`src/rtl/systolic_pkg.sv`:
```
// Shared definitions for the 2x2 systolic array and its input-skew feeder.
// Keeps state encoding, array size and default operand width in one place.
package systolic_pkg;

    localparam int DEFAULT_DATA_W = 32;
    localparam int ARRAY_N        = 2;
    localparam int FEED_BEATS     = 2 * ARRAY_N - 1;

    typedef enum logic [2:0] {
        ST_IDLE  = 3'd0,
        ST_LOAD  = 3'd1,
        ST_FEED  = 3'd2,
        ST_DRAIN = 3'd3,
        ST_DONE  = 3'd4
    } state_t;

endpackage

```
`src/rtl/systolic_skew_mux.sv`:
```
// Beat-index to skewed row/column stream selector; purely combinational.
// Streams are zero when not enabled or the beat index is out of range.
module systolic_skew_mux
    import systolic_pkg::*;
#(
    parameter int DATA_W = DEFAULT_DATA_W
) (
    input  logic              en,
    input  logic [1:0]        beat,
    input  logic [DATA_W-1:0] a_m00,
    input  logic [DATA_W-1:0] a_m01,
    input  logic [DATA_W-1:0] a_m10,
    input  logic [DATA_W-1:0] a_m11,
    input  logic [DATA_W-1:0] b_m00,
    input  logic [DATA_W-1:0] b_m01,
    input  logic [DATA_W-1:0] b_m10,
    input  logic [DATA_W-1:0] b_m11,
    output logic [DATA_W-1:0] a_row0,
    output logic [DATA_W-1:0] a_row1,
    output logic [DATA_W-1:0] b_col0,
    output logic [DATA_W-1:0] b_col1
);

    // Row i of A is delayed by i beats, column j of B by j beats.
    always_comb begin
        a_row0 = '0;
        a_row1 = '0;
        b_col0 = '0;
        b_col1 = '0;
        if (en) begin
            case (beat)
                2'd0: begin
                    a_row0 = a_m00;
                    b_col0 = b_m00;
                end
                2'd1: begin
                    a_row0 = a_m01;
                    a_row1 = a_m10;
                    b_col0 = b_m10;
                    b_col1 = b_m01;
                end
                2'd2: begin
                    a_row1 = a_m11;
                    b_col1 = b_m11;
                end
                default: ;
            endcase
        end
    end

endmodule

```
`src/rtl/systolic_feeder_2x2.sv`:
```
// Captures A/B on start, emits clear strobe, 3 skewed feed beats, DRAIN_CYCLES zero beats, then done.
// Latency start->done is 5+DRAIN_CYCLES cycles; no backpressure, start outside IDLE is dropped.
module systolic_feeder_2x2
    import systolic_pkg::*;
#(
    parameter int DATA_W       = DEFAULT_DATA_W,
    parameter int DRAIN_CYCLES = 3
) (
    input  logic              clk,
    input  logic              rst,
    input  logic              start,
    input  logic [DATA_W-1:0] a_m00,
    input  logic [DATA_W-1:0] a_m01,
    input  logic [DATA_W-1:0] a_m10,
    input  logic [DATA_W-1:0] a_m11,
    input  logic [DATA_W-1:0] b_m00,
    input  logic [DATA_W-1:0] b_m01,
    input  logic [DATA_W-1:0] b_m10,
    input  logic [DATA_W-1:0] b_m11,
    output logic [DATA_W-1:0] a_row0,
    output logic [DATA_W-1:0] a_row1,
    output logic [DATA_W-1:0] b_col0,
    output logic [DATA_W-1:0] b_col1,
    output logic              acc_clr,
    output logic              feed_valid,
    output logic              busy,
    output logic              done
);

    localparam int DRAIN_W = $clog2(DRAIN_CYCLES) + 1;

    state_t             state, state_nxt;
    logic [1:0]         feed_cnt, feed_cnt_nxt;
    logic [DRAIN_W-1:0] drain_cnt, drain_cnt_nxt;

    logic [DATA_W-1:0] a00_q, a01_q, a10_q, a11_q;
    logic [DATA_W-1:0] b00_q, b01_q, b10_q, b11_q;
    logic [DATA_W-1:0] a_row0_nxt, a_row1_nxt, b_col0_nxt, b_col1_nxt;

    always_comb begin
        state_nxt     = state;
        feed_cnt_nxt  = feed_cnt;
        drain_cnt_nxt = drain_cnt;
        case (state)
            ST_IDLE: begin
                if (start) begin
                    state_nxt = ST_LOAD;
                end
            end
            ST_LOAD: begin
                state_nxt    = ST_FEED;
                feed_cnt_nxt = '0;
            end
            ST_FEED: begin
                if (feed_cnt == 2'(FEED_BEATS - 1)) begin
                    state_nxt     = ST_DRAIN;
                    feed_cnt_nxt  = '0;
                    drain_cnt_nxt = '0;
                end else begin
                    feed_cnt_nxt = feed_cnt + 2'd1;
                end
            end
            ST_DRAIN: begin
                if (drain_cnt == DRAIN_W'(DRAIN_CYCLES - 1)) begin
                    state_nxt     = ST_DONE;
                    drain_cnt_nxt = '0;
                end else begin
                    drain_cnt_nxt = drain_cnt + 1'b1;
                end
            end
            ST_DONE: begin
                state_nxt = ST_IDLE;
            end
            default: begin
                state_nxt     = ST_IDLE;
                feed_cnt_nxt  = '0;
                drain_cnt_nxt = '0;
            end
        endcase
    end

    // Streams are selected from the next beat so every output leaves a register.
    systolic_skew_mux #(
        .DATA_W (DATA_W)
    ) u_skew_mux (
        .en     (state_nxt == ST_FEED),
        .beat   (feed_cnt_nxt),
        .a_m00  (a00_q),
        .a_m01  (a01_q),
        .a_m10  (a10_q),
        .a_m11  (a11_q),
        .b_m00  (b00_q),
        .b_m01  (b01_q),
        .b_m10  (b10_q),
        .b_m11  (b11_q),
        .a_row0 (a_row0_nxt),
        .a_row1 (a_row1_nxt),
        .b_col0 (b_col0_nxt),
        .b_col1 (b_col1_nxt)
    );

    always_ff @(posedge clk or negedge rst) begin
        if (!rst) begin
            state      <= ST_IDLE;
            feed_cnt   <= '0;
            drain_cnt  <= '0;
            a00_q      <= '0;
            a01_q      <= '0;
            a10_q      <= '0;
            a11_q      <= '0;
            b00_q      <= '0;
            b01_q      <= '0;
            b10_q      <= '0;
            b11_q      <= '0;
            a_row0     <= '0;
            a_row1     <= '0;
            b_col0     <= '0;
            b_col1     <= '0;
            acc_clr    <= 1'b0;
            feed_valid <= 1'b0;
            busy       <= 1'b0;
            done       <= 1'b0;
        end else begin
            state      <= state_nxt;
            feed_cnt   <= feed_cnt_nxt;
            drain_cnt  <= drain_cnt_nxt;
            // Operands are only sampled on the accepting edge, isolating later input churn.
            if (state == ST_IDLE && start) begin
                a00_q <= a_m00;
                a01_q <= a_m01;
                a10_q <= a_m10;
                a11_q <= a_m11;
                b00_q <= b_m00;
                b01_q <= b_m01;
                b10_q <= b_m10;
                b11_q <= b_m11;
            end
            a_row0     <= a_row0_nxt;
            a_row1     <= a_row1_nxt;
            b_col0     <= b_col0_nxt;
            b_col1     <= b_col1_nxt;
            acc_clr    <= (state_nxt == ST_LOAD);
            feed_valid <= (state_nxt == ST_FEED);
            busy       <= (state_nxt == ST_LOAD) || (state_nxt == ST_FEED) ||
                          (state_nxt == ST_DRAIN);
            done       <= (state_nxt == ST_DONE);
        end
    end

endmodule

```
`config.mk`:
```
export PLATFORM = asap7
export DESIGN_NAME = systolic_feeder_2x2
export DESIGN_NICKNAME = d
export VERILOG_FILES = /design/src/rtl/systolic_pkg.sv /design/src/rtl/systolic_skew_mux.sv /design/src/rtl/systolic_feeder_2x2.sv
export SDC_FILE = /design/constraint.sdc
export NUM_CORES = 1
export LEC_CHECK = 0
export ABC_AREA = 1
export BUFFER_PORTS_ARGS = -buffer_cell BUFx2_ASAP7_75t_R
export CAP_MARGIN = 20
export CORE_ASPECT_RATIO = 0.75
export CORE_MARGIN = 2
export CORE_UTILIZATION = 40
export CORNER = BC
export DETAILED_ROUTE_END_ITERATION = 10
export GPL_TIMING_DRIVEN = 0
export PLACE_DENSITY_LB_ADDON = 0.08
export SETUP_SLACK_MARGIN = 50.0
export SLEW_MARGIN = 20
export SYNTH_ARGS = -nofsm -noshare
export SYNTH_HDL_FRONTEND = slang
export SYNTH_SLANG_ARGS = --single-unit
```
`constraint.sdc`:
```
# times in ps, capacitances in fF
create_clock -name clk -period 300 [get_ports clk]
set_input_delay 30 -clock clk [delete_from_list [all_inputs] [get_ports clk]]
set_output_delay 30 -clock clk [all_outputs]
set_load 2 [all_outputs]
```
Word-level counts from Yosys, hierarchy flattened

Cells that the tools add are included.

Bits of input ports: 259
Output and inout bits: 132
Flip-flop bits (word level): 396
Logic and storage cells: 60

Bitwise logic cells: 1
Reductions and logical operators: 8
$add $sub $neg: 2
Muxes and demuxes: 17
Eq/ne operators: 13

Operators with widths:

| kind                | count |
|---|---|
| $pmux 32 s2         | 4 |
| $mux 32             | 4 |
| $eq 3x2->1 const B  | 5 |
| $mux 3              | 5 |
| $pmux 3 s4          | 1 |
| $pmux 3 s3          | 1 |
| $eq 3x1->1 const B  | 2 |
| $eq 3x3->1 const B  | 2 |
| $reduce_or 3->1     | 2 |
| $eq 2x2->1 const B  | 2 |
| $pmux 2 s2          | 1 |
| $add 3x1->3 const B | 1 |
| $logic_not 3->1     | 1 |
| $add 2x1->2 const B | 1 |
| $eq 2x1->1 const B  | 1 |
| $logic_not 2->1     | 1 |
| $logic_or 1x1->1    | 2 |
| $mux 2              | 1 |
| $ne 2x2->1 const B  | 1 |
| $reduce_and 2->1    | 1 |
| $logic_and 1x1->1   | 1 |
| $not 1->1           | 1 |

Logic depth before layout (Yosys ltp)

Gate-level depths: netlist (run 1).

Depth in word-level cells: 6
Depth in mapped cells: 10
Gate-level depth less buffers: 8

Cells and area by module

A second synthesis (run 1) with hierarchy kept.

Cell total of the unflattened synthesis: 1,859
Area, all modules: 281.015 um^2

By module, submodules not included:

| module              | area an instance (um^2) | times used | cells each | seq. area each (um^2) |
|---|---|---|---|---|
| systolic_feeder_2x2 | 222.345                 | 1          | 1,408      | 149.737 |
| systolic_skew_mux   | 58.670                  | 1          | 451        | 0.000 |

Worst setup path before layout (run 1)

Ideal clock, no wire load.

Path kind: reg-to-reg
Start point: register state[1]
End point: register b_col1[15]
Data arrival time: 174.8 ps
Required time: 284.7 ps
Path buffers: 3
Setup slack: 109.9 ps
Setup time: 15.3 ps
Period minus slack after synthesis: 190.1 ps
Stages on the path, launching flop included: 11
Path through: DFFASRHQNx1 -> BUFx6f -> INVx3 -> NAND2x2 -> OAI21x1 -> NOR2x1 -> NOR2x1 -> BUFx4f -> BUFx6f -> NAND3x1 -> AOI21x1

Word-level cells in the longest chain between the ends: 6
Elaborated cells on any way between the ends: 16
Those cells by class: eq/ne: 7; mux: 7; reduce/logical: 2

RTL lines:

| item                                            | line                       | RTL |
|---|---|---|
| start, declared                                 | systolic_feeder_2x2.sv:32  | `state_t state, state_nxt;` |
| start signal, assigned                          | systolic_feeder_2x2.sv:124 | `state <= state_nxt;` |
| $eq 3x2->1, or another cell as far along        | systolic_feeder_2x2.sv:44  | `case (state)` |
| $reduce_or 3->1 (no source line)                | --                         |  |
| $pmux 2 s2                                      | systolic_feeder_2x2.sv:44  |  |
| $eq 2x2->1 / $eq 2x1->1 (equally long branches) | systolic_skew_mux.sv:31    | `case (beat)` |
| $pmux 32 s2                                     | systolic_skew_mux.sv:31    |  |
| $mux 32 (*)                                     | systolic_skew_mux.sv:30    | `if (en) begin` |
| via b_col1_nxt[15]                              | systolic_feeder_2x2.sv:38  | `logic [DATA_W-1:0] a_row0_nxt, a_row1_nxt, b_col0_nxt, b_col1_nxt;` |
| end signal, assigned                            | systolic_feeder_2x2.sv:141 | `b_col1 <= b_col1_nxt;` |
| end, declared                                   | systolic_feeder_2x2.sv:23  | `output logic [DATA_W-1:0] b_col1,` |

Mark *: on every way through the listed nets, which the timed path passes. The rest lies on a longest branch.
A chain may end at the register's enable or synchronous reset.

Worst setup path in the final report (run 1)

Start point: register state[0]
End point: register b10_q[5]

Word-level cells in the longest chain between the ends: 2

RTL lines:

| item                 | line                       | RTL |
|---|---|---|
| $logic_not 3->1      | systolic_feeder_2x2.sv:128 | `if (state == ST_IDLE && start) begin` |
| $logic_and 1x1->1    | systolic_feeder_2x2.sv:128 |  |
| end signal, assigned | systolic_feeder_2x2.sv:135 | `b10_q <= b_m10;` |
| end, declared        | systolic_feeder_2x2.sv:37  | `logic [DATA_W-1:0] b00_q, b01_q, b10_q, b11_q;` |

No other way between the ends.

==> results of run 1 <==
## cell families (layout without fill, tap and decap cells)
logic type	count (synthesis)	after routing	synth area share, %
buffers and inverters	531	1733	10.2
flip-flops	395	395	52.7
AND/OR/NAND/NOR	541	541	23.4
AO/OA/AOI/OAI	398	398	13.7
other	1	395	0.0154
## state kept, by name (all words and copies together), names as in the netlist, 3 cells and up
| name | cells |
|---|---|
| a01_q | 32 |
| b10_q | 32 |
| b_col0 | 32 |
| drain_cnt | 3 |
| a_row1 | 32 |
| a10_q | 32 |
| a00_q | 32 |
| b00_q | 32 |
| b01_q | 32 |
| b11_q | 32 |
| a_row0 | 32 |
| a11_q | 32 |
| b_col1 | 32 |
## power by group
| group | switching, mW | total, mW | internal [mW] |
|---|---|---|---|
| Sequential | 0.560 | 3.69 | 3.13 |
| Clock | 0.694 | 1.43 | 0.731 |
| Combinational | 3.97 | 6.73 | 2.75 |
## critical path, cell delays in order, from the launching register on
cell and delay, ps:
DFFASRHQNx1 43, BUFx6f 19, NAND2x2 14, NOR2x2 21, BUFx2 31, BUFx2 38, NOR2x1 12, AO21x1 13
BUFx2 13
## cells in the mapped netlist, drive strengths merged
cell type and number:
AOI21 132, NAND3 257, INV 401, NAND2 15, TIEHI 1, AND3 3, AND2 1, OAI21 5
NOR2 263, OA21 3, AO21 258, DFFASRHQN 395, NOR3 1, BUF 130, AND4 1
## per-layer routing
metal,vias to the layer above,global-route usage [%]
M5,0,2.66
M2,12400,22.2
M6,0,0
M1,8508,-
M7,-,0
M3,1230,20.1
M4,308,2.61
## per-stage QoR
stage	setup TNS [ps]	std cells	total power, mW	utilization [%]
final	0	3673	11.8	57.7
after global routing	0	3673	12.3	57.7
after CTS	0	3482	11.7	55.7
after detailed placement	0	2865	9.74	48.5
after global placement	-93600	2861	9.72	48.3
after floorplan	0	2260	8.61	-
## layout by cell type (no fill, tap or decap), types with 13 or more instances in the layout
| cell | Yosys | final |
|---|---|---|
| BUFx2 | 63 | 1228 |
| INVx1 | 397 | 397 |
| DFFASRHQNx1 | 395 | 395 |
| TIEHIx1 | 1 | 395 |
| NOR2x1 | 263 | 262 |
| AO21x1 | 258 | 258 |
| NAND3x1 | 256 | 256 |
| AOI21x1 | 132 | 132 |
| BUFx3 | 47 | 47 |
| BUFx16f | 0 | 22 |
| NAND2x1 | 13 | 13 |
## final cells by class
| cell class | count | area [sq um] |
|---|---|---|
| Buffer | 130 | 11.3 |
| Clock buffer | 32 | 7.87 |
| Clock inverter | 4 | 0.321 |
| Fill cell | 3881 | 294 |
| Inverter | 401 | 17.6 |
| Multi-Input combinational cell | 939 | 105 |
| Sequential cell | 395 | 150 |
| Tap cell | 211 | 6.15 |
| Tie cell | 395 | 17.3 |
| Timing Repair Buffer | 1166 | 86.1 |
## timing repair
item,CTS,global route
gates resized for setup,0,1
hold buffers,581,192
setup endpoints to repair,0,101
hold endpoints to repair,332,125
## final timing paths
check                                  start        end  depth (start not counted)
worst min register to register  drain_cnt[2]       done                          1
max in group asynchronous                rst  a11_q[20]                          7
min in group asynchronous                rst  a01_q[11]                          5
worst max-delay path                state[0]   b10_q[5]                          8
worst min-delay path               b_m11[19]  b11_q[19]                          5
worst max register to register      state[0]   b10_q[5]                          8
==> metrics, run 1 <==
worst-case vdd ir drop 0.0122 V; crit path DAT 289 ps; CP Max Fanout 10; post-synth top area cell DFFASRHQNx1; Post-Place Setup Slack 62.6 ps; synthesis-to-finish area growth 41.5%; GRT Overall Usage 9.76%; YS warnings 1; top cell type's share of synthesized area between 50 and 60%; First-pass DRT Iterations 4; remaining global-route overflow 0; r2r setup slk 64 ps; relative slew slack 18.6%; drt initial violations 388; Post-Synthesis Cells 1,866; fin. max-slew vios 0; M4 wire len roughly 760 um; MaxCap Viol Count 0; drt total wl 7940 um; post-synthesis cell area 284 sq um; # Post-CTS Setup Buffers 0; Detailed Place HPWL 5650 um; fin worst setup slack ~64 ps; Die Width approximately 35 um; Leakage roughly 180 nW; via count 22,400; Final min period 236 ps; Post-Place Cell Area 337 sq um; Worst setup EP type register; Syn Area/Cell around 0.15 sq um; pin count of the biggest net entering global routing ~100; DRT M2 WL 2910 um; die area approximately 940 sq um; root buf cell BUFx8; Core Area between 600 and 700 sq um; Min Hold Slack 0.301 ps; Reg clk slew, reported paths between 20 and 25 ps; fmax 4240 MHz; sequential fraction of the synthesis area 52.7%; Final nets 3,708; Highest Signal Layer M5; final hold violation count 0; Worst Tran Pin Value 260 ps; Longest Clk Path Bufs 3; vias per cell just over 6; status completed; Initial Util between 40% and 50%; Synth cell types 23; Worst setup SP type register; antenna cells 0; hold crit path type input pin to register; share of cells above drive strength 1 38.8%; #FFs+latches synth between 300 and 400; pwr dens approximately 29,000 mW/mm^2; Clock Sinks between 300 and 400; Clock Skew between 7 and 8 ps; post-route cell area 402 sq um; CTS tree built; vias in the first global route roughly 21,000; required time of the critical path 353 ps; Routability Congestion 0.576; Clock Latency Late Sink 72 ps; Row Count between 80 and 90; wire length per cell 2.16 um; routed wire length on M3 3870 um; Area contributors post-synth DFFASRHQNx1 (53%), NAND3x1 (14%), NOR2x1 (8.1%); die height between 20 and 30 um; ANT nets after route 0; Tcrit/Tclk final between 70% and 80%; RSZ-0062 raised after global routing no; H-tree depth 1; Residual DRC 0; CP Class register to register; I/O Buffers 390; TritonCTS Buffers 21; first-pass GRT wire length 11,600 um; final setup vio count 0; num ports 391
Power figures use the tool's default switching activity.
==> inputs of run 2 (changes only) <==
- clock period: 300 -> 204 ps (I/O delays scaled with it)
==> run 2 against run 1 <==
Compared with the run above:
- the run now ends with negative setup slack unresolved
- clock skew grew 1.8 ps
- cell count grew 10%
- critical path depth grew 1
- die area is the same
- via count grew 11%
- sequential cell count is the same
- hold slack gained 2.6 ps
- core utilization grew 8.9 points
- wire length grew 16%
- critical path type unchanged
==> metrics, run 2 (synthesis results as in run 1) <==
status complete, but fails checks (was completed); failing checks negative setup slack; Residual DRC 0 (unchanged); Fillers 3,367 (was 3,881); share of cells above drive strength 1 50.5% (was 38.8%); final setup vio count 386 (was 0); Routability Congestion 0.574 (was 0.576); synthesis-to-finish area growth 63.3% (was 41.5%); Longest Clk Path Bufs 3 (unchanged); pwr dens 42,900 mW/mm^2 (was 29,500 mW/mm^2); Top delay family on crit path buffers and inverters (unchanged); Clock Sinks 395 (unchanged); First-pass DRT Iterations 4 (unchanged); post-route cell area 464 sq um (was 402 sq um); Reg area 150 sq um (unchanged); combinational share of power 60.2% (was 56.8%); GRT Overall Usage 9.96% (was 9.76%); vias in the first global route 21,100 (was 20,800); critical-path cell list BUFx6f, BUFx3, NOR3x1, OAI21x1, NAND2x1, BUFx6f, BUFx12f, NAND3x1, AOI21x1 (was BUFx6f, NAND2x2, NOR2x2, BUFx2, BUFx2, NOR2x1, AO21x1, BUFx2); Tot Pwr 19.9 mW (was 11.8 mW); CP max stage delay 43 ps (about the same); num ports 391 (unchanged); Row Count 84 (unchanged); Clock Latency Late Sink 74 ps (was 72 ps); MaxCap Viol Count 0 (unchanged); root buf cell BUFx8 (unchanged); reg-to-reg startpoint state[1] (was state[0]); Min Hold Slack 2.88 ps (was 0.301 ps); Clk pwr share 11.0% (was 12.0%); Worst setup SP type register (unchanged); H-tree depth 1 (unchanged); Worst Tran Pin Value 266 ps (was 260 ps); R2R depth 9 (was 8); via count 25,000 (was 22,400); wire length per cell 2.27 um (was 2.16 um); RSZ-0062 raised after global routing yes (was no); Most common cell on crit path BUFx6f (was BUFx2); most common cell after layout, fill and taps aside BUFx2 (unchanged); relative slew slack 16.9% (was 18.6%); Die Width 34.8 um (unchanged); Worst setup EP type register (unchanged); fin worst setup slack -17.3 ps (was 64.0 ps); Detailed Place HPWL 5820 um (was 5650 um); Leakage 244 nW (was 184 nW); CP Class register to register (unchanged); die height 27.1 um (unchanged); pin count of the biggest net entering global routing 107 (was 101); critical path depth 9 (was 8); fmax 4520 MHz (was 4240 MHz); remaining global-route overflow 0 (unchanged); Core Area 696 sq um (unchanged); TritonCTS Buffers 21 (unchanged); worst-case vdd ir drop 0.0163 V (was 0.0122 V); Initial Util 40.8% (unchanged); Int Pwr 11.3 mW (was 6.62 mW); vias per cell 6.16 (was 6.10); drt initial violations 479 (was 388); crit path DAT 276 ps (was 289 ps); Post-Place Cell Area 357 sq um (was 337 sq um); first-pass GRT wire length 11,900 um (was 11,600 um); Critical Path Source state[1] (was state[0]); I/O Buffers 390 (unchanged); Tcrit/Tclk final 108% (was 78.7%); Reg clk slew, reported paths 15 ps (was 23 ps); die area 941 sq um (unchanged); required time of the critical path 259 ps (was 353 ps); Clock Skew 9.31 ps (was 7.50 ps); NetSw 8.61 mW (was 5.23 mW); antenna cells 0 (unchanged); Final nets 4,085 (was 3,708); commonest cells after routing, fill and taps aside BUFx2 (1,451), INVx1 (396), DFFASRHQNx1 (395), TIEHIx1 (395), AO21x1 (258) (was BUFx2 (1,228), INVx1 (397), DFFASRHQNx1 (395), TIEHIx1 (395), NOR2x1 (262)); Post-Place Setup Slack -19.2 ps (was 62.6 ps); ANT nets after route 0 (unchanged); CP Max Fanout 11 (was 10); final hold violation count 0 (unchanged); area occupied by multi-input gates 118 sq um (was 105 sq um); CP Buf/Inv Count 4 (unchanged); sequential power share 28.8% (was 31.2%); drt total wl 9220 um (was 7940 um); Final min period 221 ps (was 236 ps); switching part of the total 43.3% (was 44.1%); CTS tree built (unchanged); CP max-delay cell DFFASRHQNx1 (unchanged); fin. max-slew vios 0 (unchanged); hold crit path type input pin to asynchronous set/reset pin (was input pin to register)
[run 2: final timing paths]
kind | to | slack, ps
max | a_row1[20] | -17
min | a00_q[13] | 3
max reg2reg | a_row1[20] | -17
min reg2reg | done | 49
max in group asynchronous | b01_q[10] | -9
min in group clk | a10_q[8] | 4
[run 2: metal layers]
layer / wire length, um / vias up / track usage [%]
M1: - / 9260 / -
M2: 3270 / 13800 / 22.8
M3: 4610 / 1528 / 20.4
M4: 875 / 340 / 2.46
M5: 460 / 6 / 2.91
M6: 1 / 2 / 0
M7: 6 / - / 0
[run 2: cell type report]
type / count / share of cell area (%)
Timing Repair Buffer: 1542 / 26.3
Inverter: 401 / 3.81
Tie cell: 395 / 3.73
Sequential cell: 395 / 32.3
Buffer: 130 / 5.17
Tap cell: 211 / 1.33
Clock inverter: 4 / 0.0817
Clock buffer: 34 / 1.79
Multi-Input combinational cell: 940 / 25.6
[run 2: what timing repair did]
| action | CTS | global route |
|---|---|---|
| setup buffers | 4 | 60 |
| endpoints found under the hold margin | 457 | 233 |
| endpoints found under the setup margin | 525 | 533 |
| hold buffers | 583 | 466 |
| pin swaps | 0 | 14 |
| cloned | 4 | 31 |
| resized for setup | 69 | 178 |
[run 2: worst reg2reg max path, stage delays in order (launching register included)]
cell	delay [ps]
DFFASRHQNx1	43
BUFx6f	19
BUFx3	15
NOR3x1	19
OAI21x1	11
NAND2x1	14
BUFx6f	20
BUFx12f	37
NAND3x1	14
AOI21x1	9
[run 2: stage by stage]
stage	cells	util (%)	setup TNS (ps)
after floorplan	2260	-	0
after global placement	2861	51.1	-129699
after detailed placement	2865	51.3	-1590
after CTS	3494	59.3	-1530
after global routing	4052	66.7	-5176
final	4052	66.7	-2857
[run 2: power by group through the flow]
| stage | clock network [mW] | registers (mW) | logic (mW) |
|---|---|---|---|
| floorplan | 0 | 5.69 | 8.31 |
| global placement | 0 | 5.83 | 9.81 |
| detailed placement | 0 | 5.79 | 9.90 |
| CTS | 2.21 | 5.72 | 10.7 |
| global route | 2.28 | 5.79 | 12.4 |
| finish | 2.19 | 5.72 | 12.0 |
==> inputs of run 3 (changes only) <==
- CORE_UTILIZATION: 40 -> 43
==> run 3 against run 2 <==
Compared with the run above:
- the flow still finishes with violations (negative setup slack)
- count of clock-buffer cells in the layout down 6
- sequential share of layout area up 0.52 points
- via count down 0.65%
- total power about the same
- die area down 6.1%
- sequential power about the same
- largest cell class unchanged
==> metrics, run 3 (synthesis results as in run 1) <==
Tot Pwr 19.9 mW (about the same); Post-Place Cell Area 356 sq um (was 357 sq um); Clock Skew 9.09 ps (was 9.31 ps); Reg clk slew, reported paths 16 ps (was 15 ps); Routability Congestion 0.570 (was 0.574); Longest Clk Path Bufs 3 (unchanged); Core Area 647 sq um (was 696 sq um); reg-to-reg startpoint state[0] (was state[1]); via count 24,800 (was 25,000); Clock Latency Late Sink 72 ps (was 74 ps); wire length per cell 2.26 um (was 2.27 um); Fillers 2,944 (was 3,367); Residual DRC 0 (unchanged); share of cells above drive strength 1 49.9% (was 50.5%); Final min period 220 ps (was 221 ps); Worst Tran Pin Value 257 ps (was 266 ps); vias in the first global route 21,200 (was 21,100); combinational share of power 60.6% (was 60.2%); worst reg2reg path endpoint a_row0[22] (was a_row1[20]); pin count of the biggest net entering global routing 92 (was 107); hold crit path type input pin to asynchronous set/reset pin (unchanged); First-pass DRT Iterations 4 (unchanged); relative slew slack 19.7% (was 16.9%); synthesis-to-finish area growth 60.7% (was 63.3%); CP Class register to register (unchanged); Initial Util 43.9% (was 40.8%); Die Width 33.7 um (was 34.8 um); final setup vio count 247 (was 386); MaxCap Viol Count 0 (unchanged); area occupied by multi-input gates 119 sq um (was 118 sq um); remaining global-route overflow 0 (unchanged); most common cell after layout, fill and taps aside BUFx2 (unchanged); CP Max Fanout 10 (was 11); R2R depth 9 (unchanged); fin worst setup slack -15.7 ps (was -17.3 ps); Leakage 236 nW (was 244 nW); Clk pwr share 10.6% (was 11.0%); drt total wl 9010 um (was 9220 um); Worst setup SP type register (unchanged); NetSw 8.68 mW (was 8.61 mW); crit path to a_row0[22] (was a_row1[20]); switching part of the total 43.6% (was 43.3%); ANT nets after route 0 (unchanged); failing checks negative setup slack (unchanged); TritonCTS Buffers 21 (unchanged); root buf cell BUFx8 (unchanged); final hold violation count 0 (unchanged); fmax 4550 MHz (was 4520 MHz); Tcrit/Tclk final 108% (about the same); required time of the critical path 256 ps (was 259 ps); GRT Overall Usage 10.6% (was 9.96%); r2r setup slk -16 ps (was -17 ps); CTS tree built (unchanged); Row Count 81 (was 84); die area 884 sq um (was 941 sq um); first-pass GRT wire length 12,000 um (was 11,900 um); worst-case vdd ir drop 0.0158 V (was 0.0163 V); Detailed Place HPWL 5720 um (was 5820 um); pwr dens 43,600 mW/mm^2 (was 42,900 mW/mm^2); commonest cells after routing, fill and taps aside BUFx2 (1,428), INVx1 (396), DFFASRHQNx1 (395), TIEHIx1 (395), AO21x1 (258) (was BUFx2 (1,451), INVx1 (396), DFFASRHQNx1 (395), TIEHIx1 (395), AO21x1 (258)); fin. max-slew vios 0 (unchanged); Clock Sinks 395 (unchanged); Worst setup EP type register (unchanged); antenna cells 0 (unchanged); vias per cell 6.22 (was 6.16); crit path DAT 271 ps (was 276 ps); I/O Buffers 390 (unchanged); num ports 391 (unchanged); post-route cell area 456 sq um (was 464 sq um); Int Pwr 11.2 mW (was 11.3 mW); RSZ-0062 raised after global routing yes (unchanged); H-tree depth 1 (unchanged); drt initial violations 525 (was 479); sequential power share 28.8% (about the same); die height 26.3 um (was 27.1 um); status complete, but fails checks (unchanged); Reg area 150 sq um (unchanged); Critical Path Source state[0] (was state[1]); TNS Setup -1587 ps (was -2857 ps); Final nets 4,031 (was 4,085)
[run 3: cell count changes in the layout (fill, tap and decap cells not counted), sizes merged]
cell  delta
NOR2     -1
BUF     -59
INV      +5
[run 3: cell type report]
cell class / instances / share of cell area, %
clock buffers: 28 / 1.65
multi-input cells: 939 / 26.1
clock inverters: 9 / 0.157
tie cells: 395 / 3.79
plain buffers: 130 / 5.19
well taps: 203 / 1.30
inverters: 401 / 3.88
repair buffers: 1489 / 25.2
flip-flops and latches: 395 / 32.8
[run 3: worst min-delay path by stage]
stage | start | end | slack, ps | cells after the start
floorplan | rst | a00_q[0] | 3 | 0
global placement | b_m10[2] | b10_q[2] | 34 | 2
detailed placement | rst | a10_q[11] | 29 | 1
CTS | a_m00[17] | a00_q[17] | -21 | 4
global route | rst | a11_q[6] | 3 | 5
finish | rst | a11_q[6] | 5 | 5
[run 3: critical path, stage by stage, from the launching register on]
cell	delay [ps]
DFFASRHQNx1	44
BUFx6f	19
BUFx3	15
OAI21x1	12
NOR2x1	14
NOR2x2	17
BUFx12f	17
BUFx6f	23
NAND3x1	12
AOI21x1	11
[run 3: timing repair]
item,4_1_cts,5_1_grt
gates resized for setup,105,78
hold buffers,584,444
setup buffers,10,27
pin swaps,2,3
cloned,9,21
endpoints found under the hold margin,380,222
setup endpoints to repair,525,530
[run 3: power groups by stage]
stage	registers (mW)	clock network, mW	logic, mW
floorplan	5.69	0	8.31
global placement	5.83	0	9.78
detailed placement	5.79	0	9.86
CTS	5.72	2.13	11.2
global route	5.79	2.20	12.5
finish	5.73	2.11	12.0
[run 3: metrics by stage]
step	worst slack, ps	utilization [%]	hold WS (ps)	cells
global placement	-356	54.9	34.4	2853
floorplan	18.3	-	3.50	2260
global route	-22.0	70.5	2.51	3989
finish	-15.7	70.5	5.39	3989
detailed placement	-15.3	55.1	28.6	2857
CTS	-8.65	64.2	-21.0	3497
[run 3: layer usage]
metal / vias up / track usage (%) / wire length, um
M7: - / 0 / 0
M6: 0 / 0 / 0
M5: 2 / 2.75 / 456
M4: 323 / 2.82 / 904
M3: 1653 / 22.1 / 4570
M2: 13700 / 23.8 / 3080
M1: 9146 / - / -
